### src/rtl/sbox_share_scheduler.sv
// Time-shares one pipelined AES S-box between the key schedule (4-byte SubWord)
// and the round datapath (16-byte SubBytes), one byte per cycle, one burst at a time.
module sbox_share_scheduler #(
  parameter int SBOX_LAT = 2
) (
  input  logic         clk,
  input  logic         rst_n,
  input  logic         ks_req,
  input  logic [31:0]  ks_word_in,
  output logic         ks_gnt,
  output logic         ks_done,
  output logic [31:0]  ks_word_out,
  input  logic         ds_req,
  input  logic [127:0] ds_state_in,
  output logic         ds_gnt,
  output logic         ds_done,
  output logic [127:0] ds_state_out,
  output logic [7:0]   sb_in,
  output logic         sb_valid,
  input  logic [7:0]   sb_out,
  output logic         busy
);

  typedef enum logic [1:0] {
    IDLE  = 2'd0,
    ISSUE = 2'd1,
    DRAIN = 2'd2,
    DONE  = 2'd3
  } state_t;

  state_t         state_r;
  logic           last_ks_r;
  logic           cur_ks_r;
  logic [127:0]   operand_r;
  logic [127:0]   result_r;
  logic [3:0]     idx_r;
  logic [127:0]   result_next_s;
  logic [3:0]     last_idx_s;
  logic           ks_win_s;
  logic           ds_win_s;
  logic           wr_vld_s;
  logic [3:0]     wr_idx_s;
  logic           wr_last_s;

  // Round-robin arbitration; the grant cycle is the last idle cycle
  always_comb begin
    ks_win_s = 1'b0;
    ds_win_s = 1'b0;
    if (state_r == IDLE) begin
      ks_win_s = ks_req & (~ds_req | ~last_ks_r);
      ds_win_s = ds_req & ~ks_win_s;
    end else begin
      ks_win_s = 1'b0;
      ds_win_s = 1'b0;
    end
  end

  assign ks_gnt     = ks_win_s;
  assign ds_gnt     = ds_win_s;
  assign busy       = (state_r != IDLE) | ks_win_s | ds_win_s;
  assign last_idx_s = cur_ks_r ? 4'd3 : 4'd15;

  // Merge the returning S-box byte into the partial result
  always_comb begin
    result_next_s = result_r;
    wr_last_s     = 1'b0;
    if (wr_vld_s) begin
      result_next_s[{wr_idx_s, 3'b000} +: 8] = sb_out;
      wr_last_s = (wr_idx_s == last_idx_s);
    end else begin
      wr_last_s = 1'b0;
    end
  end

  generate
    if (SBOX_LAT == 0) begin : g_no_pipe
      assign wr_vld_s = sb_valid;
      assign wr_idx_s = idx_r;
    end else begin : g_pipe
      logic [SBOX_LAT-1:0] vld_pipe_r;
      logic [3:0]          idx_pipe_r [SBOX_LAT];

      // Valid/index shadow travelling alongside the external S-box pipeline
      always_ff @(posedge clk or negedge rst_n) begin
        if (!rst_n) begin
          vld_pipe_r <= {SBOX_LAT{1'b0}};
          for (int i = 0; i < SBOX_LAT; i++) idx_pipe_r[i] <= 4'd0;
        end else begin
          vld_pipe_r[0] <= sb_valid;
          idx_pipe_r[0] <= idx_r;
          for (int i = 1; i < SBOX_LAT; i++) begin
            vld_pipe_r[i] <= vld_pipe_r[i-1];
            idx_pipe_r[i] <= idx_pipe_r[i-1];
          end
        end
      end

      assign wr_vld_s = vld_pipe_r[SBOX_LAT-1];
      assign wr_idx_s = idx_pipe_r[SBOX_LAT-1];
    end
  endgenerate

  // Burst FSM: capture, issue bytes, collect results, pulse done
  always_ff @(posedge clk or negedge rst_n) begin
    if (!rst_n) begin
      state_r      <= IDLE;
      last_ks_r    <= 1'b0;
      cur_ks_r     <= 1'b0;
      operand_r    <= 128'd0;
      result_r     <= 128'd0;
      idx_r        <= 4'd0;
      sb_in        <= 8'd0;
      sb_valid     <= 1'b0;
      ks_done      <= 1'b0;
      ds_done      <= 1'b0;
      ks_word_out  <= 32'd0;
      ds_state_out <= 128'd0;
    end else begin
      ks_done  <= 1'b0;
      ds_done  <= 1'b0;
      result_r <= result_next_s;
      case (state_r)
        IDLE: begin
          if (ks_win_s | ds_win_s) begin
            state_r   <= ISSUE;
            last_ks_r <= ks_win_s;
            cur_ks_r  <= ks_win_s;
            operand_r <= ks_win_s ? {96'd0, ks_word_in} : ds_state_in;
            result_r  <= 128'd0;
            idx_r     <= 4'd0;
            sb_in     <= ks_win_s ? ks_word_in[7:0] : ds_state_in[7:0];
            sb_valid  <= 1'b1;
          end
        end
        ISSUE: begin
          if (idx_r == last_idx_s) begin
            state_r  <= DRAIN;
            sb_in    <= 8'd0;
            sb_valid <= 1'b0;
          end else begin
            idx_r <= idx_r + 4'd1;
            sb_in <= operand_r[{idx_r + 4'd1, 3'b000} +: 8];
          end
        end
        DRAIN:   state_r <= DRAIN;
        DONE:    state_r <= IDLE;
        default: state_r <= IDLE;
      endcase
      // Last byte back: overrides ISSUE/DRAIN so a zero-latency S-box skips DRAIN
      if (wr_last_s) begin
        state_r <= DONE;
        if (cur_ks_r) begin
          ks_done     <= 1'b1;
          ks_word_out <= result_next_s[31:0];
        end else begin
          ds_done      <= 1'b1;
          ds_state_out <= result_next_s;
        end
      end
    end
  end

endmodule

### config.mk
export PLATFORM = asap7
export DESIGN_NAME = sbox_share_scheduler
export DESIGN_NICKNAME = d
export VERILOG_FILES = /design/src/rtl/sbox_share_scheduler.sv
export SDC_FILE = /design/constraint.sdc
export NUM_CORES = 1
export LEC_CHECK = 0
export BUFFER_PORTS_ARGS = -buffer_cell BUFx4_ASAP7_75t_R
export CORE_UTILIZATION = 45
export CORNER = BC
export CTS_CLUSTER_DIAMETER = 20
export DETAILED_ROUTE_END_ITERATION = 16
export PLACE_DENSITY = 0.74
export REMOVE_ABC_BUFFERS = 1
export SYNTH_ARGS = -nofsm -noshare
export SYNTH_HDL_FRONTEND = slang
export SYNTH_SLANG_ARGS = --single-unit
### constraint.sdc
# times in ps, capacitances in fF
create_clock -name clk -period 530 [get_ports clk]
set_input_delay 106 -clock clk [delete_from_list [all_inputs] [get_ports clk]]
set_output_delay 106 -clock clk [all_outputs]
set_load 5 [all_outputs]
==> impl_metrics.json, run 1 <==
{
  "drt-pass1-iter-count": 4,
  "m2_length_um": 2595,
  "wl_um": 7152,
  "ys.flop_type": "DFFASRHQNx1",
  "r2r_start": "state_r[0]$_DFFE_PN0P_",
  "crit_type": "reg -> out",
  "diodes": 0,
  "vias_per_cell": 7.181,
  "cts_buffer_depth": 3,
  "grt_pass1_vias": 19013,
  "rows": 96,
  "power_w": 0.006646,
  "max_freq_mhz": 2665,
  "synth_common_cells": "436 x DFFASRHQNx1, 325 x NAND2x1, 228 x INVx1, 204 x OA21x2, 179 x AND2x2",
  "finalClockSkew_ps": 9.545,
  "required_ps": 424,
  "path_buf_inv": 2,
  "grt_max_degree": 127,
  "ys_seq_area_frac": 0.5408,
  "vias": 21118,
  "start_util": 0.4530,
  "place.gp.congestion": 0.6025,
  "netlist_instances": 2012,
  "grt_pass1_wl_um": 10890,
  "clockPowerShare": 0.132,
  "gr-total-overflow": 0,
  "crit_chain": "AND2x2, NAND2x1, AO21x2, INVx1, BUFx4",
  "clk_latency_ps": 74,
  "drc": 0,
  "cts_buffers": 23,
  "yosys.area.top_type": "DFFASRHQNx1",
  "dpl.hpwl_um": 4950,
  "async_flop_share": 1.000,
  "slowest_delay_ps": 58,
  "clock-sinks": 436,
  "post_dp_cell_area_um2": 356.1,
  "boundaryPins": 346,
  "hold_buffers": 0,
  "final-instance-count-excl-fill": 2941,
  "syn_area_per_cell_um2": 0.1519,
  "netlist_area_um2": 305.6,
  "slew_viol_final": 0,
  "seqPwrFrac": 0.356,
  "nets": 2857,
  "synth_cell_type_count": 39,
  "ys_ff_latch": 436,
  "synth_area_leaders": "DFFASRHQNx1 54%, NAND2x1 9.3%, OA21x2 6.8%, OA211x2 5.8%, AND2x2 5.1%",
  "ant_nets": 0,
  "m4_length_um": 963,
  "die_width_um": 28.06,
  "start_kind": "flop",
  "switchingPower_w": 0.002490,
  "status": "complete, no violations",
  "min_from": "g_pipe.idx_pipe_r[6]$_DFF_PN0_",
  "yosysMostFrequentCell": "DFFASRHQNx1",
  "holdCritPathClass": "reg -> reg",
  "wl_per_cell_um": 2.432,
  "timing.final.crit_share": 0.7079,
  "area.growth.synth_to_final_pct": 19.51,
  "rsz0062_at_grt": "no",
  "ys.warnings.count": 1,
  "maxSlewHeadroom": 0.2080,
  "setup.worst_path.start": "state_r[1]$_DFFE_PN0P_",
  "combinationalPowerShare": 0.512,
  "layout-drive-gt1-share": 0.3648,
  "crit_path_end_kind": "primary output",
  "crit_fanout": 17,
  "track_usage": 0.1065,
  "switching_share": 0.3747,
  "cts_resized": 0,
  "htreeDepth": 1,
  "peakVddDrop_mv": 5.734,
  "worst_slack_ps": 154.8,
  "core_area_um2": 674.6,
  "utilization": 0.5414,
  "dp_cells": 2901,
  "tightestPinTransition_ps": 253.4,
  "worst_path_dominant_cell_family": "simple AND/OR/NAND/NOR gates",
  "finalInstanceArea_um2": 365.2,
  "drt-initial-drc-count": 670,
  "hold_viol": 0,
  "root_buffer": "BUFx8",
  "setup_viol": 0,
  "dieArea_um2": 787.4,
  "cts_setup_buffers": 0,
  "static-leakage-power_nw": 174.9,
  "portBuffers": 345,
  "place_ws_ps": 171.9,
  "die_y_um": 28.06,
  "layout_min_cycle_time_ps": 375.2,
  "routed-wl-m3_um": 3404,
  "cap_violations": 0,
  "clk_pin_slew_ps": 14,
  "cp_data_arrival_time_ps": 269,
  "intPower_w": 0.004155,
  "cts_tree": "done",
  "power_density_nw_per_um2": 18190,
  "yosysTopAreaCellShare": 0.5408,
  "slowest_stage": "DFFASRHQNx1"
}
-- layout by cell type (no fill, tap or decap), drive strengths merged, types with 44 or more instances in the layout --
| cell | count |
|---|---|
| DFFASRHQN | 436 |
| OR3 | 44 |
| TIEHI | 436 |
| AND2 | 179 |
| AO21 | 116 |
| BUF | 394 |
| OA211 | 153 |
| NAND2 | 325 |
| OA21 | 204 |
| INV | 236 |
-- per-layer routing --
layer / vias to the layer above / global-route usage / share of wire
M3: 1652 / 0.2097 / 0.48
M4: 206 / 0.02960 / 0.13
M6: 0 / 0 / 0
M1: 7489 / - / -
M7: - / 0 / 0
M5: 0 / 0.01812 / 0.026
M2: 11771 / 0.2673 / 0.36
-- metrics by stage --
step                hold WS, ps  TNS (ps)
floorplan                 30.83    -19544
global placement          31.60         0
detailed placement        31.64         0
CTS                       31.02         0
global route              29.49         0
finish                    30.40         0
-- state kept, by name, indices dropped and copies added, names as in the netlist --
| register | flops |
|---|---|
| ks_word_out | 32 |
| ks_done | 1 |
| wr_idx_s | 4 |
| idx_r | 4 |
| result_r | 120 |
| operand_r | 128 |
| sb_in | 8 |
| g_pipe.vld_pipe_r | 2 |
| cur_ks_r | 1 |
| g_pipe.idx_pipe_r | 4 |
| sb_valid | 1 |
| state_r | 2 |
| ds_state_out | 128 |
| ds_done | 1 |
-- worst paths after layout --
path | to | slack, ps | cells after the start
worst max-delay path | ds_gnt | 155 | 5
max in group asynchronous | operand_r[126]$_DFFE_PN0P_ | 333 | 2
worst min register to register | wr_idx_s[2]$_DFF_PN0_ | 30 | 1
worst max register to register | operand_r[5]$_DFFE_PN0P_ | 192 | 7
min in group asynchronous | ds_state_out[11]$_DFFE_PN0P_ | 31 | 1
worst min-delay path | wr_idx_s[2]$_DFF_PN0_ | 30 | 1
-- kinds of logic (layout without fill, tap and decap cells) --
kind of cell	Yosys count	after routing	synth area share
compound gates	561	561	0.1998
xor+xnor	2	2	0.001050
buf+inv	378	631	0.07509
flops	436	436	0.5408
other cells	1	436	0.0001431
simple gates	634	634	0.1831
-- final cells by class --
type | instances | area (um^2)
clock inverters | 7 | 0.8165
flip-flops and latches | 436 | 165.3
well taps | 241 | 7.028
clock buffers | 33 | 8.311
inverters | 230 | 10.12
fillers | 3391 | 309.4
multi-input cells | 1197 | 117.4
repair buffers | 361 | 37.18
tie cells | 436 | 19.07
-- power by group through the flow --
| stage | clock network [W] | registers [W] | logic (W) |
|---|---|---|---|
| CTS | 0.000884 | 0.00236 | 0.00340 |
| global placement | 0 | 0.00239 | 0.00335 |
| floorplan | 0 | 0.00234 | 0.00276 |
| detailed placement | 0 | 0.00239 | 0.00339 |
| global route | 0.000915 | 0.00239 | 0.00353 |
| finish | 0.000876 | 0.00236 | 0.00340 |
No activity file was read; power rests on OpenSTA's default activity.
==> inputs of run 2 (changes only) <==
==> constraint.sdc (replaced) <==
# times in ps, capacitances in fF
create_clock -name clk -period 375 [get_ports clk]
set_input_delay 75 -clock clk [delete_from_list [all_inputs] [get_ports clk]]
set_output_delay 75 -clock clk [all_outputs]
set_load 5 [all_outputs]
==> impl_metrics.json, run 2 (synthesis results as in run 1) <==
{
  "cts_tree": "done",
  "switchingPower_w": 0.003569,
  "wl_um": 7200,
  "dieArea_um2": 787.4,
  "dpl.hpwl_um": 5110,
  "die_y_um": 28.06,
  "drt-pass1-iter-count": 4,
  "gr-total-overflow": 0,
  "rows": 96,
  "clk_pin_slew_ps": 14,
  "start_util": 0.4530,
  "nets": 2876,
  "largest_registers": "ds_state_out x128, operand_r x128, result_r x120",
  "grt_pass1_wl_um": 10950,
  "slew_viol_final": 0,
  "crit_fanout": 15,
  "seqPwrFrac": 0.350,
  "final-instance-count-excl-fill": 2962,
  "hold_buffers": 1,
  "diodes": 0,
  "grt_max_degree": 127,
  "finalClockSkew_ps": 9.800,
  "setup_viol": 0,
  "final_cell_mix": "436 x DFFASRHQNx1, 436 x TIEHIx1, 344 x BUFx4",
  "cts_setup_buffers": 0,
  "cap_violations": 0,
  "die_width_um": 28.06,
  "grt_pass1_vias": 18997,
  "peakVddDrop_mv": 9.762,
  "holdCritPathClass": "in -> async",
  "combinationalPowerShare": 0.509,
  "clockPowerShare": 0.141,
  "drc": 0,
  "layout_min_cycle_time_ps": 345.4,
  "required_ps": 300,
  "timing.rr.end": "sb_in[3]$_DFFE_PN0P_",
  "boundaryPins": 346,
  "portBuffers": 345,
  "max_freq_mhz": 2896,
  "crit_path_end_kind": "primary output",
  "cts_resized": 0,
  "switching_share": 0.3750,
  "vias_per_cell": 7.270,
  "rr_worst_depth": 6,
  "cp_data_arrival_time_ps": 270,
  "root_buffer": "BUFx8",
  "static-leakage-power_nw": 178.2,
  "status": "complete, no violations",
  "rsz0062_at_grt": "no",
  "htreeDepth": 1,
  "hold_slack_ps": 14.47,
  "start_kind": "flop",
  "layout-drive-gt1-share": 0.3697,
  "r2r_start": "idx_r[0]$_DFFE_PN0P_",
  "power_density_nw_per_um2": 25830,
  "clk_latency_ps": 78,
  "cts_buffers": 24,
  "ant_nets": 0,
  "fillers": 3341,
  "vias": 21534,
  "hold_viol": 0,
  "track_usage": 0.1072,
  "intPower_w": 0.005948,
  "crit_type": "reg -> out",
  "rrSetupSlack_ps": 79,
  "wl_per_cell_um": 2.431,
  "finalInstanceArea_um2": 368.4,
  "place.gp.congestion": 0.5894,
  "post_dp_cell_area_um2": 358.0,
  "core_area_um2": 674.6,
  "tightestPinTransition_ps": 217.2,
  "dp_cells": 2918,
  "area.growth.synth_to_final_pct": 20.55,
  "drt-initial-drc-count": 708,
  "clock-sinks": 436,
  "maxSlewHeadroom": 0.3211,
  "cts_buffer_depth": 3,
  "timing.final.crit_share": 0.9209
}
## run 2: cell type report
class,count,area (um^2),area share
Clock buffer,34,9.083,0.02465
Clock inverter,9,1.312,0.003562
Inverter,230,10.12,0.02746
Multi-Input combinational cell,1197,117.4,0.3188
Sequential cell,436,165.3,0.4486
Tap cell,241,7.028,0.01907
Tie cell,436,19.07,0.05176
Timing Repair Buffer,379,39.09,0.1061
## run 2: power groups by stage
stage | logic, W | registers [W] | clock network (W)
finish | 0.00485 | 0.00333 | 0.00134
global route | 0.00503 | 0.00336 | 0.00139
CTS | 0.00484 | 0.00332 | 0.00135
detailed placement | 0.00483 | 0.00336 | 0
global placement | 0.00477 | 0.00336 | 0
floorplan | 0.00391 | 0.00330 | 0
## run 2: worst max-delay path, cell delays in order, from the launching register on
cell         delay [ps]
DFFASRHQNx1          81
OAI21x1              28
INVx1                44
BUFx4                42
## run 2: how the worst max path moves through the flow
stage | startpoint | to | slack, ps | cells after the start
after CTS | cur_ks_r$_DFFE_PN0P_ | ks_gnt | 26 | 3
final | cur_ks_r$_DFFE_PN0P_ | ks_gnt | 30 | 3
after global placement | ks_req | ks_gnt | 89 | 5
after global routing | cur_ks_r$_DFFE_PN0P_ | ks_gnt | 20 | 3
after detailed placement | idx_r[0]$_DFFE_PN0P_ | sb_in[3]$_DFFE_PN0P_ | 88 | 7
after floorplan | ds_req | ds_gnt | -385 | 3
## run 2: per-layer routing
metal	wire length [um]	track usage	vias up
M2	2623	0.2700	12041
M1	-	-	7529
M3	3410	0.2074	1749
M4	935	0.02994	215
M6	0	0	0
M5	231	0.02250	0
M7	0	0	-
## run 2: stage by stage
step	utilization	setup TNS, ps	power, W	setup WS, ps
CTS	0.5461	0	0.009514	26.06
floorplan	-	-47644	0.007208	-384.7
global route	0.5461	0	0.009787	20.49
detailed placement	0.5306	0	0.008184	87.53
finish	0.5461	0	0.009517	29.65
global placement	0.5306	0	0.008130	89.13
==> inputs of run 3 (changes only) <==
--- a/config.mk
+++ b/config.mk
@@ -6,12 +6,16 @@
 export NUM_CORES = 1
 export LEC_CHECK = 0
 export BUFFER_PORTS_ARGS = -buffer_cell BUFx4_ASAP7_75t_R
-export CORE_UTILIZATION = 45
+export CELL_PAD_IN_SITES_DETAIL_PLACEMENT = 1
+export CELL_PAD_IN_SITES_GLOBAL_PLACEMENT = 2
+export CORE_UTILIZATION = 40
 export CORNER = BC
 export CTS_CLUSTER_DIAMETER = 20
 export DETAILED_ROUTE_END_ITERATION = 16
-export PLACE_DENSITY = 0.74
+export GPL_ROUTABILITY_DRIVEN = 0
+export PLACE_DENSITY = 0.9
 export REMOVE_ABC_BUFFERS = 1
+export SKIP_CTS_REPAIR_TIMING = 1
 export SYNTH_ARGS = -nofsm -noshare
 export SYNTH_HDL_FRONTEND = slang
 export SYNTH_SLANG_ARGS = --single-unit
==> impl_metrics.json, run 3 (synthesis results as in run 1) <==
{
  "layout_min_cycle_time_ps": 337.3,
  "power_density_nw_per_um2": 25740,
  "diodes": 0,
  "rows": 102,
  "fillers": 4824,
  "path_buf_inv": 2,
  "utilization": 0.4842,
  "wl_um": 7780,
  "static-leakage-power_nw": 178.1,
  "drc": 0,
  "slowest_stage": "DFFASRHQNx1",
  "cap_violations": 0,
  "finalClockSkew_ps": 6.878,
  "portBuffers": 345,
  "rsz0062_at_grt": "no",
  "regArea_um2": 165.3,
  "cts_buffer_depth": 3,
  "area.growth.synth_to_final_pct": 20.41,
  "clock-sinks": 436,
  "drt-pass1-iter-count": 4,
  "clk_latency_ps": 73,
  "cp_data_arrival_time_ps": 262,
  "worst_path_dominant_cell_family": "buffers and inverters",
  "die_y_um": 29.64,
  "start_util": 0.4022,
  "holdCritPathClass": "in -> async",
  "die_width_um": 29.64,
  "largest_registers": "ds_state_out x128, operand_r x128, result_r x120",
  "max_freq_mhz": 2965,
  "grt_pass1_wl_um": 11730,
  "tightestPinTransition_ps": 247.8,
  "nets": 2876,
  "gr-total-overflow": 0,
  "r2r_start": "idx_r[1]$_DFFE_PN0P_",
  "wl_per_cell_um": 2.615,
  "slowest_delay_ps": 76,
  "ant_nets": 0,
  "setup_viol": 0,
  "timing.final.crit_share": 0.8994,
  "crit_fanout": 15,
  "final_cell_mix": "436 x DFFASRHQNx1, 436 x TIEHIx1, 344 x BUFx4",
  "cts_tree": "done",
  "dieArea_um2": 878.6,
  "track_usage": 0.1038,
  "status": "complete, no violations",
  "core_area_um2": 759.9,
  "grt-busiest-layer": "M2",
  "grtUsagem4": 0.02963,
  "crit_path_end_kind": "primary output",
  "required_ps": 300,
  "rr_worst_depth": 6,
  "timing.rr.end": "sb_in[3]$_DFFE_PN0P_",
  "hold_viol": 0,
  "layout-drive-gt1-share": 0.3693,
  "peakVddDrop_mv": 7.290,
  "root_buffer": "BUFx8",
  "finalInstanceArea_um2": 368.0,
  "crit_chain": "OAI21x1, INVx1, BUFx4",
  "crit_type": "reg -> out",
  "vias": 21365,
  "boundaryPins": 346,
  "cts_buffers": 23,
  "gr-usage-m3": 0.2132,
  "drt-initial-drc-count": 506,
  "dpl.hpwl_um": 5538,
  "grt_max_degree": 127,
  "post_dp_cell_area_um2": 358.6,
  "vias_per_cell": 7.182,
  "grt_use_m2": 0.2480,
  "slew_viol_final": 0,
  "start_kind": "flop",
  "multi_input_area_um2": 117.4,
  "htreeDepth": 1,
  "rrSetupSlack_ps": 61,
  "grt_pass1_vias": 19820,
  "clk_pin_slew_ps": 16,
  "setup.worst_path.start": "cur_ks_r$_DFFE_PN0P_",
  "maxSlewHeadroom": 0.2255
}
run 3: worst register-to-register path, stage delays in order (launching register included):
cell	delay (ps)
DFFASRHQNx1	77
NOR3x1	58
NOR2x1	60
OA211x2	48
AO21x1	17
OA221x2	28
AOI221x1	11
run 3: area by class of cell:
class / count / area share
Sequential cell: 436 / 0.4491
Multi-Input combinational cell: 1197 / 0.3191
Timing Repair Buffer: 380 / 0.1067
Tie cell: 436 / 0.05182
Inverter: 230 / 0.02750
Clock buffer: 32 / 0.02282
Tap cell: 256 / 0.02029
Clock inverter: 8 / 0.002615
run 3: how the worst max path moves through the flow:
stage                                 to  slack [ps]  cells past startpoint
global placement    sb_in[3]$_DFFE_PN0P_          74                      6
detailed placement  sb_in[3]$_DFFE_PN0P_          69                      6
global route                      ks_gnt          32                      3
CTS                               ks_gnt          37                      3
floorplan                         ds_gnt        -385                      3
finish                            ks_gnt          38                      3
run 3: stage by stage:
step                      total power, W  instances  hold WS, ps  TNS (ps)  worst slack, ps
after floorplan                 0.007208       2299        30.83    -47644           -384.7
after global placement          0.008170       2935        31.19         0            74.31
after detailed placement        0.008231       2935        31.23         0            68.64
after CTS                       0.009494       2975      0.03447         0            37.22
after global routing            0.009764       2975       0.2944         0            31.78
final                           0.009471       2975        1.821         0            37.74
run 3: power by group:
part	leakage [nW]	total (W)	internal [W]	switching (W)
Sequential	48.5	0.00334	0.00276	0.000582
Clock	8.87	0.00126	0.000644	0.000620
Combinational	121	0.00487	0.00249	0.00237
run 3: per-layer routing:
layer | wire, um | vias up
M1 | - | 7527
M2 | 2932 | 12291
M3 | 3846 | 1351
M4 | 810 | 194
M5 | 190 | 2
M6 | 0 | 0
M7 | 0 | -
